### config.mk
export PLATFORM = ihp-sg13g2
export DESIGN_NAME = ram_stream_reader
export DESIGN_NICKNAME = d
export VERILOG_FILES = /design/src/rtl/ram_stream_reader.sv
export SDC_FILE = /design/constraint.sdc
export NUM_CORES = 1
export LEC_CHECK = 0
export ABC_AREA = 1
export BUFFER_PORTS_ARGS = -buffer_cell sg13g2_buf_2
export CORE_MARGIN = 20
export CORE_UTILIZATION = 45
export DETAILED_ROUTE_END_ITERATION = 8
export PLACE_DENSITY = 0.65
export SYNTH_ARGS = -nofsm -noshare
export SYNTH_HDL_FRONTEND = slang
export SYNTH_SLANG_ARGS = --single-unit
export TNS_END_PERCENT = 30
### constraint.sdc
create_clock -name clock -period 1.75 [get_ports clock]
set_input_delay 0.0875 -clock clock [delete_from_list [all_inputs] [get_ports clock]]
set_output_delay 0.0875 -clock clock [all_outputs]
set_load 0.02 [all_outputs]
### src/rtl/ram_stream_reader.sv
// ram_stream_reader: streams a contiguous block of RAM words out as valid/ready.
// The RAM read latency is absorbed by a small FIFO. Reads are issued only
// while a FIFO slot is free for them (occupancy + inflight < fifo_depth), so
// consumer back-pressure never drops data.
module ram_stream_reader #(
   parameter int address_width = 10,
   parameter int data_width    = 8,
   parameter int fifo_depth    = 4
) (
   input  logic                     clock,
   input  logic                     reset,
   input  logic                     start,
   input  logic [address_width-1:0] base_addr,
   input  logic [address_width:0]   length,
   output logic                     busy,
   output logic                     done,
   output logic                     ram_enable,
   output logic [address_width-1:0] ram_address,
   input  logic [data_width-1:0]    ram_q,
   output logic                     out_valid,
   output logic [data_width-1:0]    out_data,
   input  logic                     out_ready
);

   localparam int ptr_w = $clog2(fifo_depth);
   localparam int cnt_w = ptr_w + 1;

   localparam logic [ptr_w-1:0]         ptr_one_c  = ptr_w'(1);
   localparam logic [cnt_w-1:0]         cnt_zero_c = cnt_w'(0);
   localparam logic [cnt_w-1:0]         cnt_one_c  = cnt_w'(1);
   localparam logic [cnt_w-1:0]         depth_c    = cnt_w'(fifo_depth);
   localparam logic [address_width-1:0] addr_one_c = address_width'(1);
   localparam logic [address_width:0]   rem_zero_c = (address_width + 1)'(0);
   localparam logic [address_width:0]   rem_one_c  = (address_width + 1)'(1);

   typedef enum logic [1:0] {
      IDLE  = 2'd0,
      FETCH = 2'd1,
      DRAIN = 2'd2
   } state_t;

   state_t                   state_r, state_s;
   logic                     done_r, done_s;
   logic [address_width-1:0] addr_r;
   logic [address_width:0]   remaining_r;
   logic                     inflight_r;
   logic [data_width-1:0]    fifo_mem_r [fifo_depth];
   logic [ptr_w-1:0]         wr_ptr_r, rd_ptr_r;
   logic [cnt_w-1:0]         occ_r;
   logic [cnt_w-1:0]         credit_use_s;
   logic                     issue_s, pop_s, push_s, accept_s;

   // Issue/accept decisions and next-state logic for the IDLE/FETCH/DRAIN sequencer.
   always_comb begin
      state_s      = state_r;
      done_s       = 1'b0;
      credit_use_s = occ_r + cnt_w'(inflight_r);
      issue_s      = (state_r == FETCH) && (remaining_r != rem_zero_c) && (credit_use_s < depth_c);
      pop_s        = (occ_r != cnt_zero_c) && out_ready;
      push_s       = inflight_r;
      accept_s     = (state_r == IDLE) && start && (length != rem_zero_c);
      case (state_r)
         IDLE: begin
            if (start) begin
               if (length != rem_zero_c) begin
                  state_s = FETCH;
               end else begin
                  // Zero-length request completes immediately without touching the RAM.
                  done_s = 1'b1;
               end
            end else begin
               state_s = IDLE;
            end
         end
         FETCH: begin
            if (remaining_r == rem_zero_c) begin
               state_s = DRAIN;
            end else begin
               state_s = FETCH;
            end
         end
         DRAIN: begin
            // Leave on the edge that pops the last word, so done follows it directly.
            if (!inflight_r && (((occ_r == cnt_one_c) && pop_s) || (occ_r == cnt_zero_c))) begin
               state_s = IDLE;
               done_s  = 1'b1;
            end else begin
               state_s = DRAIN;
            end
         end
         default: begin
            state_s = IDLE;
         end
      endcase
   end

   // Sequencer state and the registered completion pulse.
   always_ff @(posedge clock or posedge reset) begin
      if (reset) begin
         state_r <= IDLE;
         done_r  <= 1'b0;
      end else begin
         state_r <= state_s;
         done_r  <= done_s;
      end
   end

   // Address counter, words-left counter and the one-deep read-latency tracker.
   always_ff @(posedge clock or posedge reset) begin
      if (reset) begin
         addr_r      <= {address_width{1'b0}};
         remaining_r <= rem_zero_c;
         inflight_r  <= 1'b0;
      end else begin
         inflight_r <= issue_s;
         if (accept_s) begin
            addr_r      <= base_addr;
            remaining_r <= length;
         end else if (issue_s) begin
            addr_r      <= addr_r + addr_one_c;
            remaining_r <= remaining_r - rem_one_c;
         end
      end
   end

   // Output FIFO: capture RAM data one cycle after each read, pop on handshake.
   always_ff @(posedge clock or posedge reset) begin
      if (reset) begin
         for (int i = 0; i < fifo_depth; i++) begin
            fifo_mem_r[i] <= {data_width{1'b0}};
         end
         wr_ptr_r <= {ptr_w{1'b0}};
         rd_ptr_r <= {ptr_w{1'b0}};
         occ_r    <= cnt_zero_c;
      end else begin
         if (push_s) begin
            fifo_mem_r[wr_ptr_r] <= ram_q;
            wr_ptr_r             <= wr_ptr_r + ptr_one_c;
         end
         if (pop_s) begin
            rd_ptr_r <= rd_ptr_r + ptr_one_c;
         end
         case ({push_s, pop_s})
            2'b10:   occ_r <= occ_r + cnt_one_c;
            2'b01:   occ_r <= occ_r - cnt_one_c;
            default: occ_r <= occ_r;
         endcase
      end
   end

   assign busy        = (state_r != IDLE);
   assign done        = done_r;
   assign ram_enable  = issue_s;
   assign ram_address = addr_r;
   assign out_valid   = (occ_r != cnt_zero_c);
   assign out_data    = fifo_mem_r[rd_ptr_r];

endmodule

==> results of run 1 <==
layout make-up:
| cell class | count | area, um2 |
|---|---|---|
| Sequential cell | 64 | 3140 |
| Timing Repair Buffer | 122 | 1110 |
| Inverter | 37 | 201 |
| Multi-Input combinational cell | 298 | 2570 |
| Clock buffer | 17 | 392 |
| Fill cell | 736 | 5750 |
power groups by stage:
stage               Combinational [mW]  Clock [mW]  Sequential (mW)
floorplan                         1.64           0             3.28
global placement                  2.32           0             3.30
detailed placement                2.35           0             3.31
CTS                               2.38        1.10             3.30
global route                      2.74        1.17             3.36
finish                            2.44        1.09             3.30
kinds of logic (layout without fill, tap and decap cells):
family	after synthesis	after routing	synth area share, %
AND/OR/NAND/NOR	194	194	25.5
AO/OA/AOI/OAI	94	94	14.3
flip-flops	64	64	51.5
buffers and inverters	59	176	6.26
XOR/XNOR	9	9	2.14
multiplexers	1	1	0.298
per-layer routing:
layer	wire (um)	vias to the layer above	share of wire, %	GRT usage, %
Metal1	-	1669	-	-
Metal2	6240	1411	52	17.2
Metal3	5250	79	44	10.9
Metal4	511	0	4.3	0
Metal5	0	-	0	0
metrics by stage:
stage | setup slack (ns) | power [mW] | cells
after CTS | 0.115 | 6.78 | 529
after detailed placement | 0.218 | 5.66 | 499
after global placement | 0.309 | 5.62 | 499
final | 0.142 | 6.83 | 538
after global routing | 0.00928 | 7.26 | 538
after floorplan | 0.334 | 4.92 | 421
placed cells by master (no fill, tap or decap):
master / instances
sg13g2_a21o_1: 1
sg13g2_a21oi_1: 37
sg13g2_a22oi_1: 9
sg13g2_and2_1: 1
sg13g2_buf_1: 52
sg13g2_buf_2: 57
sg13g2_buf_4: 1
sg13g2_buf_8: 17
sg13g2_dfrbpq_1: 63
sg13g2_dfrbpq_2: 1
sg13g2_dlygate4sd3_1: 12
sg13g2_inv_1: 37
sg13g2_mux2_1: 1
sg13g2_nand2_1: 116
sg13g2_nand2_2: 1
sg13g2_nand2b_1: 13
sg13g2_nand3_1: 31
sg13g2_nand3b_1: 1
sg13g2_nand4_1: 3
sg13g2_nor2_1: 14
sg13g2_nor2_2: 1
sg13g2_nor2b_1: 4
sg13g2_nor3_1: 5
sg13g2_nor4_1: 2
sg13g2_nor4_2: 1
sg13g2_o21ai_1: 47
sg13g2_or2_1: 1
sg13g2_xnor2_1: 6
sg13g2_xor2_1: 3
flip-flops by register name, summed over array words and instances, names as in the netlist, 2 cells and up:
name and cells:
fifo_mem_r 32, state_r 2, ram_address 10, rd_ptr_r 2, remaining_r 11, wr_ptr_r 2
occ_r 3
how the worst min path moves through the flow:
stage	endpoint	depth (start not counted)	from
finish	rd_ptr_r[0]$_DFFE_PP0P_	3	out_ready
global route	fifo_mem_r[21]$_DFFE_PP0P_	3	ram_q[5]
CTS	rd_ptr_r[0]$_DFFE_PP0P_	3	out_ready
detailed placement	fifo_mem_r[0]$_DFFE_PP0P_	2	fifo_mem_r[0]$_DFFE_PP0P_
global placement	fifo_mem_r[0]$_DFFE_PP0P_	2	fifo_mem_r[0]$_DFFE_PP0P_
floorplan	rd_ptr_r[0]$_DFFE_PP0P_	2	out_ready
worst register-to-register path, stage by stage, from the launching register on:
cell and delay, ns:
sg13g2_dfrbpq_1 0.20, sg13g2_nor2_2 0.09, sg13g2_nand4_1 0.17, sg13g2_nor4_2 0.18, sg13g2_nand4_1 0.18, sg13g2_nand3_1 0.09, sg13g2_buf_1 0.16, sg13g2_nand2_2 0.12
sg13g2_buf_1 0.17, sg13g2_nand2b_1 0.07, sg13g2_nand2_1 0.06
repair_timing:
action	4_1_cts	5_1_grt
setup endpoints to repair	1	16
hold endpoints to repair	29	0
pin swaps	0	4
hold buffers	12	0
setup buffers	1	9
resized for setup	0	3
==> impl_metrics.py, run 1 <==
metrics = {
    "worst_setup_path": {
        "critPathLaunchType": "flip-flop",
        "rrSetupSlack_ns": 0.14,
        "worst_ep_arrival_time_ns": 1.82,
        "worst_r2r_path_depth": 10,
        "cp_top_family": "simple AND/OR/NAND/NOR gates",
        "cp_num_cells": 10,
        "path_cells": "nor2_2 -> nand4_1 -> nor4_2 -> nand4_1 -> nand3_1 -> buf_1 -> nand2_2 -> buf_1 -> nand2b_1 -> nand2_1",
        "worst_setup_path_end_kind": "flip-flop",
        "cpPeakStageDelay_ns": 0.20,
        "critical_path.startpoint": "remaining_r[1]$_DFFE_PP0P_",
        "r2r_end": "remaining_r[2]$_DFFE_PP0P_",
        "worst-path-buf-inv": 2,
        "worst-endpoint-required_ns": 1.96,
        "slowest_stage": "sg13g2_dfrbpq_1",
        "critical_path_peak_fanout": 7,
        "class_of_the_most_critical_setup_path": "flip-flop to flip-flop",
        "critical_path.reg2reg.startpoint": "remaining_r[1]$_DFFE_PP0P_",
        "worstSetupEndpoint": "remaining_r[2]$_DFFE_PP0P_",
    },
    "power": {
        "power_report.internal_total_mw": 4.66,
        "worst_ir_drop_vdd_uv": 13100,
        "power.share.switching_pct": 31.8,
        "cellLeakagePower_nw": 402,
        "p_clk_share_pct": 15.9,
        "power_per_cell_area_mw_per_mm2": 921,
        "combPwrFrac_pct": 35.8,
        "power_switching_mw": 2.17,
        "seq_power_share_pct": 48.3,
    },
    "cts": {
        "root_buffer": "sg13g2_buf_4",
        "cts.reportedPaths.clkPinSlew_ns": 0.03,
        "insertion_delay_ns": 0.33,
        "clock_tree.buffer_depth": 2,
        "cts-buffers-inserted": 17,
        "cts_max_level": 4,
        "cts_tree": "built",
        "cts.sink_count": 64,
    },
    "sta": {
        "timing.final.setup_violations": 0,
        "grt_setup_unrepaired": "false",
        "finalCritPeriodShare_pct": 91.9,
        "max_fanout_violation_count": 1,
        "highest_clock_rate_ghz": 0.622,
        "slew_headroom_pct": 90.2,
        "setup_tns_ns": 0,
        "slew_viol_final": 0,
        "min_tclk_post_route_ns": 1.61,
        "worst-slew-pin-transition_ns": 0.247,
        "hold_slack_ns": 0.00826,
        "finalClockSkew_ns": 0.00430,
        "finalHoldViolCount": 0,
    },
    "routing": {
        "antenna_left": 0,
        "firstDrtPassIters": 4,
        "drt_iter0_drc": 229,
        "num_vias": 3159,
        "route.detailed.drc": 0,
        "wire_per_inst_um": 22.3,
        "drt-vias-per-instance": 5.87,
        "wl_um": 12000,
    },
    "run": {
        "timing.max_cap.violations": 0,
    },
    "synth": {
        "post_synth.cell_area_avg_um2": 14.5,
        "postSynthCellCount": 421,
        "yosys.cell_count.top_type": "sg13g2_nand2_1",
        "seq_area_frac_synth_pct": 51.5,
        "synth_top_area_share_pct": 51.5,
        "post_synth_main_area_contributors": "sg13g2_dfrbpq_1 (51%), sg13g2_nand2_1 (14%), sg13g2_o21ai_1 (7.0%)",
        "postSynthRegisterBits": 64,
        "synth-main-ff-cell": "sg13g2_dfrbpq_1",
        "synth_fp_nets": 454,
        "yosys.area.top_type": "sg13g2_dfrbpq_1",
        "ys.warnings.count": 1,
        "synth_cell_types": 26,
        "synth_area_mm2": 0.00609,
        "ys_top_cells_by_count": "sg13g2_nand2_1 (116), sg13g2_dfrbpq_1 (64), sg13g2_o21ai_1 (47)",
    },
    "floorplan": {
        "initial_core_util_pct": 46.2,
        "number_of_cell_rows": 30,
        "fp.dieH_um": 156,
        "die_w_um": 156,
        "die_area_mm2": 0.0244,
        "tap_cells": 0,
        "design.portCount": 55,
        "core_region_area_mm2": 0.0132,
    },
    "status": {
        "outcome": "finished with violations",
        "failed_checks": "max-fanout violations",
    },
    "place": {
        "io_buffers": 54,
        "detailed_place_hpwl_um": 9050,
        "globalplace.congestion": 0.523,
        "placement.cell_area_mm2": 0.00675,
    },
    "finish": {
        "final_area_mm2": 0.00742,
        "layout.nets": 573,
        "syn2layout_area_growth_pct": 21.8,
        "layout-drive-gt1-share_pct": 14.7,
        "final_core_util_pct": 56.3,
        "antenna_cells_inserted": 0,
    },
    "global_routing": {
        "first_global_vias": 3133,
        "grt_overflow": 0,
        "grt_pass1_wl_um": 18800,
        "number_of_antenna_violations_at_the_first_check_in_global_routing": 0,
        "overall_track_demand_over_capacity_in_global_routing_pct": 6.83,
        "grt_start_max_net_pins": 17,
    },
    "min_path": {
        "timing.hold.worst.class": "input pin to flip-flop",
    },
}
(Power assumes the default switching activity.)
==> inputs of run 2 (changes only) <==
--- a/config.mk
+++ b/config.mk
@@ -8,9 +8,10 @@
 export ABC_AREA = 1
 export BUFFER_PORTS_ARGS = -buffer_cell sg13g2_buf_2
 export CORE_MARGIN = 20
-export CORE_UTILIZATION = 45
+export CORE_UTILIZATION = 57
 export DETAILED_ROUTE_END_ITERATION = 8
-export PLACE_DENSITY = 0.65
+export PLACE_DENSITY = 0.8
+export RECOVER_POWER = 100
 export SYNTH_ARGS = -nofsm -noshare
 export SYNTH_HDL_FRONTEND = slang
 export SYNTH_SLANG_ARGS = --single-unit
==> impl_metrics.py, run 2 (synthesis gave the netlist of run 1 again) <==
metrics = {
    "worst_setup_path": {
        "worst-endpoint-required_ns": 1.66,
        "critical_path.startpoint": "remaining_r[0]$_DFFE_PP0P_",
        "path_cells": "nor2_2 -> nand4_1 -> nor4_2 -> nand4_1 -> nand3_1 -> buf_2 -> inv_1 -> buf_2",
        "slowest_stage": "sg13g2_dfrbpq_1",
        "worst_setup_path_end_kind": "output port",
        "critical_path_peak_fanout": 5,
        "class_of_the_most_critical_setup_path": "flip-flop to output port",
        "cpPeakStageDelay_ns": 0.22,
        "worst_ep_arrival_time_ns": 1.54,
        "critical_path.reg2reg.startpoint": "remaining_r[0]$_DFFE_PP0P_",
        "critPathLaunchType": "flip-flop",
    },
    "routing": {
        "dr_wl_metal4_um": 316,
        "antenna_left": 0,
        "wire_per_inst_um": 22.3,
        "wl_metal2_um": 6430,
        "wl_um": 11700,
        "firstDrtPassIters": 4,
        "route.detailed.drc": 0,
        "num_vias": 3065,
        "drt_iter0_drc": 232,
        "routed-wl-metal3_um": 4930,
        "drt-vias-per-instance": 5.84,
    },
    "sta": {
        "min_tclk_post_route_ns": 1.63,
        "finalCritPeriodShare_pct": 93.0,
        "finalHoldViolCount": 0,
        "hold_slack_ns": 0.00884,
        "setup_tns_ns": 0,
        "slew_viol_final": 0,
        "max_fanout_violation_count": 1,
        "slew_headroom_pct": 89.0,
        "highest_clock_rate_ghz": 0.615,
        "worst-slew-pin-transition_ns": 0.275,
        "timing.final.setup_violations": 0,
        "finalClockSkew_ns": 0.00463,
    },
    "cts": {
        "cts_max_level": 4,
        "insertion_delay_ns": 0.33,
        "cts-buffers-inserted": 17,
        "cts.sink_count": 64,
        "cts_tree": "built",
        "clock_tree.buffer_depth": 2,
        "root_buffer": "sg13g2_buf_4",
        "cts.reportedPaths.clkPinSlew_ns": 0.03,
    },
    "floorplan": {
        "die_area_mm2": 0.0206,
        "design.portCount": 55,
        "number_of_cell_rows": 26,
        "core_region_area_mm2": 0.0101,
        "fp.dieH_um": 143,
        "die_w_um": 143,
        "initial_core_util_pct": 60.1,
        "tap_cells": 0,
    },
    "min_path": {
        "timing.hold.worst.class": "input pin to flip-flop",
        "holdCritStartpoint": "start",
    },
    "place": {
        "detailed_place_hpwl_um": 9000,
        "globalplace.congestion": 0.529,
        "io_buffers": 54,
    },
    "finish": {
        "final_core_util_pct": 71.2,
        "layout-drive-gt1-share_pct": 11.8,
        "layout.nets": 560,
        "final_cell_mix": "sg13g2_nand2_1 (116), sg13g2_dfrbpq_1 (64), sg13g2_buf_1 (61)",
        "final_common_cell": "sg13g2_nand2_1",
        "largest_register_ffs": 32,
        "antenna_cells_inserted": 0,
        "syn2layout_area_growth_pct": 18.6,
        "largest_register": "fifo_mem_r",
    },
    "power": {
        "power_per_cell_area_mw_per_mm2": 933,
        "worst_ir_drop_vdd_uv": 20200,
        "cellLeakagePower_nw": 224,
    },
    "run": {
        "timing.max_cap.violations": 0,
    },
    "global_routing": {
        "first_global_vias": 3028,
        "overall_track_demand_over_capacity_in_global_routing_pct": 8.13,
        "number_of_antenna_violations_at_the_first_check_in_global_routing": 0,
        "grt_overflow": 0,
        "grt_pass1_wl_um": 18600,
        "grt_start_max_net_pins": 17,
    },
    "status": {
        "failed_checks": "max-fanout violations",
        "outcome": "finished with violations",
    },
}
==> run 2: cell types whose count changed in the layout (fill, tap and decap cells not counted), sizes merged <==
cell         before  now
buf             127  120
dlygate4sd3      12    6
==> run 2: worst max-delay path, delay by kind of cell, from the launching register on <==
kind          cells  cell delay (ns)
buf+inv           3             0.25
simple gates      5             0.75
flops             1             0.22
==> run 2: metrics by stage <==
stage	cells	setup slack, ns	total power, mW	instance area, um2
after floorplan	421	0.334	4.92	6090
after global placement	496	0.313	5.54	6720
after detailed placement	496	0.236	5.66	6720
after CTS	519	0.0265	6.75	7200
after global routing	525	-0.0302	7.17	7220
final	525	0.123	6.74	7220
==> run 2: path summary, 6_finish.rpt <==
path	endpoint	slack, ns	cells after the start
setup / recovery	ram_enable	0.12	8
hold / removal	done$_DFF_PP0_	0.009	4
setup reg to reg	ram_address[6]$_DFFE_PP0P_	0.17	10
hold reg to reg	fifo_mem_r[12]$_DFFE_PP0P_	0.29	2
max in group asynchronous	ram_address[9]$_DFFE_PP0P_	1.09	4
min in group asynchronous	fifo_mem_r[1]$_DFFE_PP0P_	0.15	2
==> run 2: power breakdown <==
| group | switching [mW] | internal [mW] |
|---|---|---|
| sequential | 0.318 | 2.99 |
| clock | 0.382 | 0.687 |
| combinational | 1.45 | 0.918 |
==> run 2: cell type report <==
type	instances	area, um2
sequential	64	3140
timing repair buffer	109	922
clock buffer	17	392
fill	500	2920
inverter	37	201
multi-input combinational	298	2570
==> run 2: timing repair <==
action / 4_1_cts / 5_1_grt
setup buffers: 1 / 5
hold buffers: 5 / 1
cloned: 0 / 0
pin swaps: 1 / 3
endpoints found under the setup margin: 1 / 1
resized for setup: 0 / 1
endpoints found under the hold margin: 19 / 1
==> run 2: metal layers <==
layer / vias to the layer above / GRT usage (%) / part of all wire (%)
Metal1: 1645 / - / -
Metal2: 1361 / 21.6 / 55
Metal3: 59 / 12.1 / 42
Metal4: 0 / 0 / 2.7
Metal5: - / 0 / 0
==> inputs of run 3 (changes only) <==
--- a/config.mk
+++ b/config.mk
@@ -10,6 +10,7 @@
 export CORE_MARGIN = 20
 export CORE_UTILIZATION = 57
 export DETAILED_ROUTE_END_ITERATION = 8
+export HOLD_SLACK_MARGIN = 0.12
 export PLACE_DENSITY = 0.8
 export RECOVER_POWER = 100
 export SYNTH_ARGS = -nofsm -noshare
==> impl_metrics.py, run 3 (synthesis gave the netlist of run 1 again) <==
metrics = {
    "cts": {
        "cts_max_level": 4,
        "root_buffer": "sg13g2_buf_4",
        "insertion_delay_ns": 0.33,
        "cts.reportedPaths.clkPinSlew_ns": 0.03,
        "clock_tree.buffer_depth": 2,
        "cts_tree": "built",
        "cts-buffers-inserted": 17,
        "cts.sink_count": 64,
    },
    "sta": {
        "max_fanout_violation_count": 1,
        "finalClockSkew_ns": 0.00354,
        "highest_clock_rate_ghz": 0.617,
        "slew_viol_final": 0,
        "timing.final.setup_violations": 0,
        "finalHoldViolCount": 0,
        "worst-slew-pin-transition_ns": 0.270,
        "slew_headroom_pct": 89.2,
        "finalCritPeriodShare_pct": 92.6,
        "setup_ws_ns": 0.129,
        "min_tclk_post_route_ns": 1.62,
    },
    "worst_setup_path": {
        "rrSetupSlack_ns": 0.21,
        "worst-path-buf-inv": 3,
        "class_of_the_most_critical_setup_path": "flip-flop to output port",
        "critical_path.startpoint": "remaining_r[0]$_DFFE_PP0P_",
        "worst_r2r_path_depth": 10,
        "critPathLaunchType": "flip-flop",
        "critical_path_peak_fanout": 7,
        "slowest_stage": "sg13g2_dfrbpq_1",
        "r2r_end": "ram_address[6]$_DFFE_PP0P_",
        "worst_setup_path_end_kind": "output port",
        "worst_ep_arrival_time_ns": 1.53,
        "path_cells": "nor2_2 -> nand4_1 -> nor4_2 -> nand4_1 -> nand3_1 -> buf_2 -> inv_1 -> buf_2",
        "critical_path.reg2reg.startpoint": "remaining_r[0]$_DFFE_PP0P_",
        "worstSetupEndpoint": "ram_enable",
        "cp_num_cells": 8,
        "worst-endpoint-required_ns": 1.66,
        "cpPeakStageDelay_ns": 0.22,
        "cp_top_family": "simple AND/OR/NAND/NOR gates",
    },
    "finish": {
        "syn2layout_area_growth_pct": 25.6,
        "number_of_fillers_in_the_final_layout": 458,
        "antenna_cells_inserted": 0,
        "register_area_mm2": 0.00314,
        "multi_input_comb_area_mm2": 0.00257,
        "layout.nets": 585,
        "final_cell_mix": "sg13g2_nand2_1 (116), sg13g2_dfrbpq_1 (64), sg13g2_buf_1 (59)",
        "layout-drive-gt1-share_pct": 11.3,
        "largest_register": "fifo_mem_r",
        "final_common_cell": "sg13g2_nand2_1",
        "largest_register_ffs": 32,
    },
    "routing": {
        "firstDrtPassIters": 4,
        "wl_metal2_um": 6850,
        "antenna_left": 0,
        "drt_iter0_drc": 247,
        "drt-vias-per-instance": 5.87,
        "dr_wl_metal4_um": 766,
        "num_vias": 3230,
        "wl_um": 12600,
        "route.detailed.drc": 0,
        "wire_per_inst_um": 23.0,
        "routed-wl-metal3_um": 5000,
    },
    "power": {
        "report.power.total_mw": 6.79,
        "power_per_cell_area_mw_per_mm2": 887,
        "cellLeakagePower_nw": 209,
        "worst_ir_drop_vdd_uv": 15500,
    },
    "place": {
        "globalplace.congestion": 0.529,
        "io_buffers": 54,
        "detailed_place_hpwl_um": 9000,
        "place_ws_ns": 0.236,
    },
    "floorplan": {
        "fp.dieH_um": 143,
        "design.portCount": 55,
        "core_region_area_mm2": 0.0101,
        "number_of_cell_rows": 26,
        "die_w_um": 143,
        "tap_cells": 0,
        "die_area_mm2": 0.0206,
        "initial_core_util_pct": 60.1,
    },
    "global_routing": {
        "grt_pass1_wl_um": 20100,
        "first_global_vias": 3193,
        "overall_track_demand_over_capacity_in_global_routing_pct": 8.81,
        "grt_overflow": 0,
        "number_of_antenna_violations_at_the_first_check_in_global_routing": 0,
        "grt_start_max_net_pins": 17,
    },
    "status": {
        "outcome": "finished with violations",
        "failed_checks": "max-fanout violations",
    },
    "min_path": {
        "timing.hold.worst.class": "input pin to async pin",
    },
    "run": {
        "timing.max_cap.violations": 0,
    },
}
[run 3: changes by cell type in the layout (fill, tap and decap cells not counted), sizes merged]
cell	delta
dlygate4sd3	+27
buf	-2
[run 3: metal layers]
metal / part of all wire (%) / track usage [%]
Metal3: 40 / 12.4
Metal4: 6.1 / 0.690
Metal5: 0.087 / 0
Metal2: 54 / 23.6
[run 3: power breakdown]
group          internal (mW)  switching (mW)
Combinational          0.937            1.46
Sequential              2.99           0.325
Clock                  0.687           0.385
Total                   4.61            2.18
[run 3: area by class of cell]
class / instances / area share (%)
timing repair buffer: 134 / 17.6
multi-input combinational: 298 / 33.6
clock buffer: 17 / 5.12
sequential: 64 / 41.0
inverter: 37 / 2.63
[run 3: per-stage QoR]
stage | area [um2] | utilization [%] | TNS, ns | hold WS, ns | instances
floorplan | 6090 | - | 0 | 0.231 | 421
global route | 7650 | 75.4 | -0.0352 | 0.147 | 550
global placement | 6720 | 66.2 | 0 | 0.278 | 496
finish | 7650 | 75.4 | 0 | 0.149 | 550
CTS | 7650 | 75.5 | 0 | 0.149 | 547
detailed placement | 6720 | 66.2 | 0 | 0.283 | 496
[run 3: how the worst min path moves through the flow]
stage	depth (start not counted)	slack, ns	to
final	2	0.15	fifo_mem_r[1]$_DFFE_PP0P_
after CTS	2	0.15	fifo_mem_r[1]$_DFFE_PP0P_
after detailed placement	2	0.28	fifo_mem_r[17]$_DFFE_PP0P_
after global routing	2	0.15	fifo_mem_r[1]$_DFFE_PP0P_
after floorplan	2	0.23	rd_ptr_r[0]$_DFFE_PP0P_
after global placement	2	0.28	fifo_mem_r[8]$_DFFE_PP0P_
[run 3: repair_timing]
item | in CTS | in global routing
hold endpoints to repair | 59 | 0
setup endpoints to repair | 1 | 1
pin swaps | 1 | 3
hold buffers | 33 | 0
setup buffers | 1 | 3
gates resized for setup | 0 | 1
